[src/rtl/pipe_hazard_ctrl_pkg.sv]
// Shared constants and types for the pipeline hazard/sequencing controller.
// Holds the forwarding select codes, the FSM encoding and the register-match helper.
package pipe_hazard_ctrl_pkg;

    localparam int REG_W = 5;

    localparam logic [1:0] FWD_REG = 2'b00;
    localparam logic [1:0] FWD_WB  = 2'b01;
    localparam logic [1:0] FWD_MEM = 2'b10;

    typedef enum logic {
        RUN  = 1'b0,
        WAIT = 1'b1
    } state_t;

    // Register 0 is hardwired, so a write to it never creates a dependency.
    function automatic logic regHit(input logic we,
                                    input logic [REG_W-1:0] dst,
                                    input logic [REG_W-1:0] src);
        return we && (dst != '0) && (dst == src);
    endfunction

endpackage

[src/rtl/pipe_hazard_ctrl_hazard_fwd_unit.sv]
// Combinational operand forwarding selects and load-use / branch hazard detection.
// Holds no state; the top module combines these results with the memory stall.
module hazard_fwd_unit
    import pipe_hazard_ctrl_pkg::*;
(
    input  logic [REG_W-1:0] rsD,
    input  logic [REG_W-1:0] rtD,
    input  logic [REG_W-1:0] rsE,
    input  logic [REG_W-1:0] rtE,
    input  logic [REG_W-1:0] writeRegE,
    input  logic [REG_W-1:0] writeRegM,
    input  logic [REG_W-1:0] writeRegW,
    input  logic             regWriteE,
    input  logic             regWriteM,
    input  logic             regWriteW,
    input  logic             memToRegE,
    input  logic             memToRegM,
    input  logic             branchD,
    output logic [1:0]       forwardAE,
    output logic [1:0]       forwardBE,
    output logic             forwardAD,
    output logic             forwardBD,
    output logic             lwStall,
    output logic             brStall
);

    logic exHitD;
    logic memLoadHitD;

    always_comb begin
        forwardAE = FWD_REG;
        forwardBE = FWD_REG;
        // MEM holds the younger result, so it wins over WB.
        if (regHit(regWriteM, writeRegM, rsE))      forwardAE = FWD_MEM;
        else if (regHit(regWriteW, writeRegW, rsE)) forwardAE = FWD_WB;
        if (regHit(regWriteM, writeRegM, rtE))      forwardBE = FWD_MEM;
        else if (regHit(regWriteW, writeRegW, rtE)) forwardBE = FWD_WB;

        forwardAD = regHit(regWriteM, writeRegM, rsD);
        forwardBD = regHit(regWriteM, writeRegM, rtD);

        exHitD      = regHit(regWriteE, writeRegE, rsD) || regHit(regWriteE, writeRegE, rtD);
        memLoadHitD = regHit(memToRegM, writeRegM, rsD) || regHit(memToRegM, writeRegM, rtD);

        lwStall = memToRegE && exHitD;
        brStall = branchD && (exHitD || memLoadHitD);
    end

endmodule

[src/rtl/pipe_hazard_ctrl.sv]
// Pipeline hazard and sequencing controller: stall/flush enables, forwarding selects,
// data-memory handshake FSM with timeout, and a saturating stall-cycle counter.
module pipe_hazard_ctrl
    import pipe_hazard_ctrl_pkg::*;
#(
    parameter int TIMEOUT = 64,
    parameter int CNT_W   = 16
) (
    input  logic             clk,
    input  logic             rst,
    input  logic [REG_W-1:0] rsD,
    input  logic [REG_W-1:0] rtD,
    input  logic [REG_W-1:0] rsE,
    input  logic [REG_W-1:0] rtE,
    input  logic [REG_W-1:0] writeRegE,
    input  logic [REG_W-1:0] writeRegM,
    input  logic [REG_W-1:0] writeRegW,
    input  logic             regWriteE,
    input  logic             regWriteM,
    input  logic             regWriteW,
    input  logic             memToRegE,
    input  logic             branchD,
    input  logic             memReqM,
    input  logic             dmem_ack,
    output logic             dmem_req,
    output logic             stallF,
    output logic             stallD,
    output logic             stallE,
    output logic             stallM,
    output logic             flushE,
    output logic             flushW,
    output logic [1:0]       forwardAE,
    output logic [1:0]       forwardBE,
    output logic             forwardAD,
    output logic             forwardBD,
    output logic             mem_err,
    output logic [CNT_W-1:0] stall_cnt
);

    localparam int WAIT_W = (TIMEOUT > 2) ? $clog2(TIMEOUT) : 1;
    localparam logic [WAIT_W-1:0] WAIT_LAST = (TIMEOUT == 0) ? '0 : WAIT_W'(TIMEOUT - 1);

    state_t            state;
    logic [WAIT_W-1:0] waitCnt;
    logic              memToRegM;
    logic              lwStall;
    logic              brStall;
    logic              timeoutHit;
    logic              memStall;

    hazard_fwd_unit uHazard (
        .rsD       (rsD),
        .rtD       (rtD),
        .rsE       (rsE),
        .rtE       (rtE),
        .writeRegE (writeRegE),
        .writeRegM (writeRegM),
        .writeRegW (writeRegW),
        .regWriteE (regWriteE),
        .regWriteM (regWriteM),
        .regWriteW (regWriteW),
        .memToRegE (memToRegE),
        .memToRegM (memToRegM),
        .branchD   (branchD),
        .forwardAE (forwardAE),
        .forwardBE (forwardBE),
        .forwardAD (forwardAD),
        .forwardBD (forwardBD),
        .lwStall   (lwStall),
        .brStall   (brStall)
    );

    always_comb begin
        timeoutHit = (TIMEOUT != 0) && (state == WAIT) && (waitCnt == WAIT_LAST) && !dmem_ack;
        memStall   = ((state == RUN) && memReqM && !dmem_ack) ||
                     ((state == WAIT) && !dmem_ack && !timeoutHit);
        dmem_req   = (state == WAIT) ? 1'b1 : memReqM;
        stallF     = lwStall || brStall || memStall;
        stallD     = stallF;
        stallE     = memStall;
        stallM     = memStall;
        flushW     = memStall;
        // A frozen ID-EX register must keep its instruction, so the memory stall wins.
        flushE     = (lwStall || brStall) && !memStall;
    end

    always_ff @(posedge clk or posedge rst) begin
        if (rst) begin
            state     <= RUN;
            waitCnt   <= '0;
            mem_err   <= 1'b0;
            stall_cnt <= '0;
            memToRegM <= 1'b0;
        end else begin
            case (state)
                RUN: begin
                    if (memReqM && !dmem_ack) begin
                        state   <= WAIT;
                        waitCnt <= '0;
                    end
                end
                WAIT: begin
                    if (dmem_ack) begin
                        state <= RUN;
                    end else if (timeoutHit) begin
                        state   <= RUN;
                        mem_err <= 1'b1;
                    end else begin
                        waitCnt <= waitCnt + 1'b1;
                    end
                end
                default: state <= RUN;
            endcase

            if (stallF && (stall_cnt != '1)) stall_cnt <= stall_cnt + 1'b1;

            // Local copy of the EX-MEM load flag, advancing with the EX-MEM register.
            if (!stallM) memToRegM <= memToRegE;
        end
    end

endmodule

[config.mk]
export PLATFORM = ihp-sg13g2
export DESIGN_NAME = pipe_hazard_ctrl
export DESIGN_NICKNAME = d
export VERILOG_FILES = /design/src/rtl/pipe_hazard_ctrl_pkg.sv /design/src/rtl/pipe_hazard_ctrl_hazard_fwd_unit.sv /design/src/rtl/pipe_hazard_ctrl.sv
export SDC_FILE = /design/constraint.sdc
export NUM_CORES = 1
export LEC_CHECK = 0
export BUFFER_PORTS_ARGS = -buffer_cell sg13g2_buf_4
export CAP_MARGIN = 20
export CORE_ASPECT_RATIO = 1.1
export CORE_UTILIZATION = 35
export DETAILED_ROUTE_END_ITERATION = 6
export GPL_ROUTABILITY_DRIVEN = 0
export GPL_TIMING_DRIVEN = 0
export PLACE_DENSITY = 0.68
export SKIP_LAST_GASP = 1
export SLEW_MARGIN = 20
export SYNTH_ARGS = -nofsm -noshare
export SYNTH_HDL_FRONTEND = slang
export SYNTH_SLANG_ARGS = --single-unit
export TNS_END_PERCENT = 10
[constraint.sdc]
create_clock -name clk -period 1.9 [get_ports clk]
set_clock_uncertainty 0.05 [all_clocks]
set_input_delay 0.57 -clock clk [delete_from_list [all_inputs] [get_ports clk]]
set_output_delay 0.57 -clock clk [all_outputs]
set_load 0.02 [all_outputs]
==> results.md, run 1 <==
- The number of max-fanout violations in the final report was 0.
- Compared with the post-synthesis result, the final layout area differs by 47.5%.
- The number of filler instances in the final layout is 510.
- The final net count is 347.
- For this block, the initial DRC count from the detailed router was 85.
- Input and output buffers added on the ports amount to 73.
- The Metal4 wire length is 12 um.
- Data on the critical path arrives at its endpoint at 1.41 ns.
- The post-synthesis average cell area is 16.5 sq um.
- After layout, the minimum clock period comes to 2.03 ns.
- The headroom to the max-slew limit is 89.8%.
- The worst setup path is launched from a primary input.
- 74 I/O pins were placed.
- Counting every instance in the synthesized netlist gives 197.
- Detailed placement ended at an HPWL of 6150 um.
- In the post-route analysis, the smallest setup slack over all paths is -0.127 ns.
- The routed via count divided by cell count is 5.36.
- The tightest hold path in the finished design has a slack of 0.236 ns.
- The first global-routing pass estimated 11900 um of wire.
- The kind of critical path is in -> out.
- The total of max-cap violations is 0.
- The synthesized netlist net count is 241.
- The die width is 127 um.
- The clock tree root buffer cell is buf_4.
- CTS saw 25 sinks.
- In the layout the commonest cells are 76 x buf_4, 41 x xor2_1, 25 x dfrbpq_1, 23 x buf_1, 14 x inv_1.
- The initialized floorplan defines 26 standard-cell rows.
- The count of nets left with antenna violations once routing finished came out at 0.
- IR analysis of the VDD net gives a maximum drop of 4.71 mV.
- The critical-path maximum fanout is 3.
- The unique cell type count in the Yosys netlist is 28.
- The number of synthesized register bits is 25.
- The via count of the first global-routing pass is 1805.
- Setup repair after global routing could not meet its margin everywhere.
- Wire segments on Metal3 add up to 3780 um in the final route.
- In the global route stage, overall resource usage came out at 6.33%.
- Derived from the worst setup path, the maximum achievable clock frequency is 493 MHz.
- The worst-skew pair later-pin latency is 0.20 ns.
- The prevailing post-synth register cell is dfrbpq_1.
- The clock passes through at most 2 buffers.
- The slew at the pin closest to its max-slew limit is 0.256 ns.
- The power per cell area is 323 nW/um^2.
- The die covers 17300 sq um.
- The static leakage is 296 nW.
- The data required time at the worst endpoint is 1.28 ns.
- The kind of end point of the critical path is an output port.
- The post-route total power is 1.55 mW.
- The sum of negative setup slack is -0.394 ns.
- The final layout contains routed wiring with a total length of 7490 um.
- In this run, post-CTS hold repair placed 0 buffers.
- The clock tree synthesis step divided the H-tree into 2 levels.
- TritonCTS built the clock tree.
- The checks that failed: setup timing.
- The run finished, with violations left.
- Setup slack on the worst reg-to-reg path comes out at 0.36 ns.
- Measured along the y axis, the die boundary spans 136 um.
- Entering global routing, the biggest net connects 9 pins.
- The final count of pins violating max slew is 0.
- Across the placement rows, the number of tap cells is 0.
- Setup violations remaining at the end of the flow were counted as 6.
- The area of the mapped netlist is 3250 sq um.
- The routed layout has 1629 vias.
- Clock-pin slew was measured on the worst setup and hold paths at 0.04 ns.
- The number of clock buffers added by TritonCTS is 5.
- In the final layout, the share of cells above drive strength 1 is 38.5%.
- Sequential elements use 37.6% of the synthesized area.
- The detailed router put a total of 3700 um of wire on Metal2.
- The tightest min-delay check is of the reg -> reg type.
- The overflow left after global routing is 0.
- The floorplan step defined a core boundary enclosing 8960 sq um.
- The ratio of final minimum period to clock period is 107%.
- The effective utilization at floorplan is 36.3%.
- The number of search-and-repair iterations in the first detailed-routing pass is 4.
- In the routed design, unresolved DRC markers number 0.
- The total of warnings raised by yosys is 1.
- The count of endpoints failing hold in the final timing report is 0.
- The leading cell type in the layout, fill and taps excluded is buf_4.
- After detailed routing, the average wire length per cell comes to 24.6 um.
- OpenSTA, run right after detailed placement, puts the worst setup slack at -0.279 ns.
- The number of antenna violations at the first check in global routing is 0.
- The number of antenna diodes in the final layout is 0.
## power by group
part           internal (mW)  switching (mW)  total, mW
Sequential             0.820          0.0600      0.880
Clock                  0.102           0.117      0.220
Combinational          0.245           0.208      0.452
## sequential cells by signal (all words and copies together), names as in the netlist
register	flops
waitCnt	6
memToRegM	1
state	1
mem_err	1
stall_cnt	16
## Yosys cell counts (all sizes together), types with 3 or more instances
| cell | n | area [sq um] |
|---|---|---|
| or4 | 4 | 58.1 |
| nand2 | 12 | 90.7 |
| nand3 | 5 | 45.4 |
| xor2 | 41 | 595 |
| a22oi | 3 | 32.5 |
| and4 | 3 | 43.5 |
| dfrbpq | 25 | 1220 |
| nand2b | 4 | 36.3 |
| nor4 | 12 | 163 |
| inv | 13 | 76.2 |
| nor2 | 16 | 131 |
| mux2 | 3 | 54.4 |
| xnor2 | 12 | 174 |
| buf | 6 | 74.4 |
| nor3 | 17 | 220 |
| o21ai | 5 | 45.4 |
| a21o | 7 | 88.9 |
| nand4 | 6 | 65.3 |
## logic make-up after synthesis
family	count (synthesis)	synth area share [%]
AO/OA/AOI/OAI	16	5.41
XOR/XNOR	53	23.6
buffers and inverters	19	4.63
flip-flops	25	37.6
multiplexers	3	1.67
AND/OR/NAND/NOR	81	27.0
## critical path, stage by stage
cell and delay (ns):
buf_16 0.06, or4_1 0.20, o21ai_1 0.15, nor3_2 0.09, nor3_2 0.12, inv_2 0.06, buf_8 0.08, buf_8 0.07
## path summary, 6_finish.rpt
check	to	cells after the start	from
min	mem_err	1	mem_err
min reg2reg	mem_err	1	mem_err
min in group asynchronous	waitCnt[1]	3	rst
max in group asynchronous	mem_err	4	rst
max	stallF	8	writeRegE[2]
max reg2reg	stall_cnt[10]	12	state
## per-stage QoR
step,cell area (sq um),cells,util (%)
2_1_floorplan,3280,197,-
3_3_place_gp,4340,270,48.4
3_5_place_dp,4390,277,48.9
4_1_cts,4680,299,52.2
5_1_grt,4800,304,53.5
6_report,4800,304,53.5
## metal layers
layer | share of wire (%) | GRT usage, % | vias to the layer above
Metal5 | 0 | 0 | -
Metal4 | 0.16 | 0 | 0
Metal3 | 50 | 10.9 | 6
Metal2 | 49 | 14.9 | 706
Metal1 | - | - | 917
## cell type report
| class | count | area, sq um | area share, % |
|---|---|---|---|
| Buffer | 6 | 90.7 | 1.89 |
| Clock buffer | 5 | 72.6 | 1.51 |
| Clock inverter | 3 | 16.3 | 0.340 |
| Inverter | 13 | 78.0 | 1.63 |
| Multi-Input combinational cell | 153 | 1970 | 41.1 |
| Sequential cell | 25 | 1220 | 25.5 |
| Timing Repair Buffer | 99 | 1340 | 28.0 |
## what timing repair did
| item | 4_1_cts | 5_1_grt |
|---|---|---|
| resized for setup | 14 | 11 |
| cloned | 0 | 0 |
| pin swaps | 9 | 14 |
| setup buffers | 14 | 6 |
| setup endpoints to repair | 8 | 22 |
Power figures use the tool's default switching activity.
==> run 2: changes to the inputs <==
CORE_ASPECT_RATIO = 0.6   (was 1.1)
==> results.md, run 2 (synthesis results as in run 1) <==
- The flow ran to the end, but the final reports show violations.
- The final reports fail on setup timing.
- The data required time at the worst endpoint is 1.28 ns (about the same).
- The maximum clock rate is 491 MHz (-0.44%).
- The highest ir drop seen on vdd was 5.88 mV (+25%).
- The internal portion of total power came to 1.17 mW (about the same).
- The first-iteration detailed-routing DRC count is 62 (-27%).
- The final standard cell count with taps included and fillers excluded is 309 (+1.6%).
- The number of vias after detailed routing was 1740 (+6.8%).
- The post-placement cell area is 4390 sq um (unchanged).
- The die width is 159 um (+26%).
- The path category of the worst min-delay check is reg -> reg.
- The headroom to the max-slew limit is 88.0% (-1.8 points).
- The number of max-fanout violations in the final report was 0 (unchanged).
- The effective utilization at floorplan is 36.6% (+0.28 points).
- The time the worst path needs with I/O delays and setup is 2.04 ns (+0.00901 ns).
- The CTS sink count is 25 (unchanged).
- The per-cell routed wire length was 26.8 um (+8.8%).
- The worst-skew pair later-pin latency was 0.20 ns (about the same).
- The area enclosed by the die boundary is 17500 sq um (+1.2%).
- The final count of negative-setup-slack endpoints is 10 (+4).
- The top-level port count is 74 (unchanged).
- The CTS buffer count is 5 (unchanged).
- The number of search-and-repair iterations in the first detailed-routing pass came to 4 (unchanged).
- The largest registers in the layout are stall_cnt: 16 flops, waitCnt: 6 flops.
- The cell total after placement is 277 (unchanged).
- The proportion of power drawn by the clock network is 14.1% (about the same).
- Leaving out fill and tap cells, the most frequent cell in the layout is buf_4.
- The total of max-cap violations is 0 (unchanged).
- The largest buffer count on any clock path is 2 (unchanged).
- The critical path arrival is 1.42 ns (about the same).
- The worst reg-to-reg path cell count is 12 (unchanged).
- The power per cell area is 325 nW/um^2 (+0.40%).
- The number of diodes added for antenna fixing is 0 (unchanged).
- The final net count is 352 (+1.4%).
- The remaining number of nets flagged by the antenna check after routing came to 0 (unchanged).
- The clock-pin slew of the registers on the worst-case setup and hold paths came to 0.05 ns (about the same).
- The ratio of final minimum period to clock period is 107% (+0.47 points).
- The slew at the pin closest to its max-slew limit is 0.300 ns (+0.0442 ns).
- Setup repair after global routing could not meet its margin everywhere.
- The number of cell rows was 19 (-27%).
- Relative to the synthesized area, the layout overhead comes to 47.7%.
- The HPWL reported at the end of detailed placement was 6580 um (+7.1%).
- The proportion of total power due to net switching is 25.1% (+0.31 points).
- The clock tree root buffer cell is buf_4.
- The worst slack at placement is -0.269 ns (+0.0103 ns).
- The remaining routing DRC violations is 0 (unchanged).
- The overflow left after global routing is 0 (unchanged).
- In this run the worst setup path begins at writeRegW[3].
- The number of I/O port buffers is 73 (unchanged).
- The hold-critical path depth is 1 (unchanged).
- The tap cell instance count is 0 (unchanged).
- The largest net degree at the start of global routing is 9 (unchanged).
- The critical-path maximum fanout is 3 (unchanged).
- The routed via count divided by cell count is 5.63 (+5.1%).
- The register-to-register setup slack is 0.31 ns (-0.05 ns).
- The post-route standard cell area excluding fillers is 4800 sq um (+0.11%).
- The total track usage is 6.44% (+0.12 points).
- The area occupied by multi-input gates is 1940 sq um (-1.5%).
- In this run the critical register-to-register path is launched from state.
- The core box area is 8890 sq um (-0.77%).
- The number of hold buffers added after cts was 0 (unchanged).
- The flip-flop count of the largest register after layout came to 16 (unchanged).
- The sequential fraction of design power was 56.4% (-0.3 points).
- The number of filler instances in the final layout is 498 (-2.4%).
- STA classifies the critical path startpoint as a primary input.
- The flip-flop and latch area is 1220 sq um (unchanged).
- The post-route total power is 1.56 mW (+0.51%).
- The first-pass GRT wire length is 12800 um (+7.3%).
- The register ranked first by flip-flop count is stall_cnt.
- The routed wire length is 8280 um (+11%).
- The final count of pins violating max slew was 0 (unchanged).
- The via count of the first global-routing pass was 1896 (+5.0%).
- The critical path in this run is classified as in -> out.
- The count of endpoints failing hold in the final timing report is 0 (unchanged).
- The net switching power is 392 uW (+1.8%).
- The CTS tree is built.
- The kind of end point of the critical path is an output port.
- The slack of the critical path is -0.136 ns (-0.00901 ns).
- The number of antenna violations at the first check in global routing is 0 (unchanged).
- The proportion of power drawn by combinational gates is 29.5% (+0.4 points).
- The fraction of final layout cells sized beyond drive strength 1 was 36.2% (-2.2 points).
- The startpoint identified for the worst hold timing path is stall_cnt[7].
- The static leakage is 291 nW (-1.4%).
- The H-tree depth reported by CTS came to 2 (unchanged).
- The top cell types in the final layout, fill and taps aside, are 75 x buf_4, 41 x xor2_1, 30 x buf_1, 25 x dfrbpq_1, 14 x inv_1.
- The die height came to 110 um (-19%).
- The final worst hold slack is 0.247 ns (+0.0112 ns).
==> run 2: power groups by stage <==
stage / Sequential [mW] / Combinational, mW / Clock, mW
6_report: 0.880 / 0.460 / 0.220
5_1_grt: 0.893 / 0.498 / 0.251
4_1_cts: 0.881 / 0.455 / 0.228
3_5_place_dp: 0.889 / 0.428 / 0
3_3_place_gp: 0.888 / 0.419 / 0
2_1_floorplan: 0.918 / 0.178 / 0
==> run 2: cell type report <==
type,instances,area share [%]
Clock buffer,5,1.51
Buffer,6,1.59
Sequential cell,25,25.5
Timing Repair Buffer,104,29.0
Inverter,13,1.62
Clock inverter,3,0.340
Multi-Input combinational cell,153,40.4
==> run 2: final timing paths <==
check                               end
setup reg to reg           stall_cnt[7]
hold / removal             stall_cnt[7]
min in group asynchronous    waitCnt[0]
max in group asynchronous  stall_cnt[2]
hold reg to reg            stall_cnt[7]
setup / recovery           forwardBE[0]
==> run 2: per-layer routing <==
metal / global-route usage [%] / vias to the layer above / wire [um]
Metal5: 0 / - / 0
Metal4: 0 / 0 / 60
Metal3: 11.0 / 14 / 3740
Metal2: 15.3 / 805 / 4480
Metal1: - / 921 / -
==> run 2: critical path: stages <==
cell	delay, ns
buf_4	0.07
or4_1	0.21
o21ai_1	0.23
or4_1	0.19
nor4_2	0.04
buf_4	0.10
==> run 2: what timing repair did <==
item                                    in CTS  in global routing
gates resized for setup                     16                  3
gates cloned                                 0                  0
endpoints found under the setup margin       8                 23
pin swaps                                   12                  7
setup buffers                               21                  7
==> run 2: stage by stage <==
step / utilization [%] / TNS [ns]
after CTS: 53.5 / -1.06
after detailed placement: 49.3 / -2.61
after floorplan: - / -0.123
after global placement: 48.8 / -1.15
after global routing: 54.0 / -1.58
final: 54.0 / -0.743
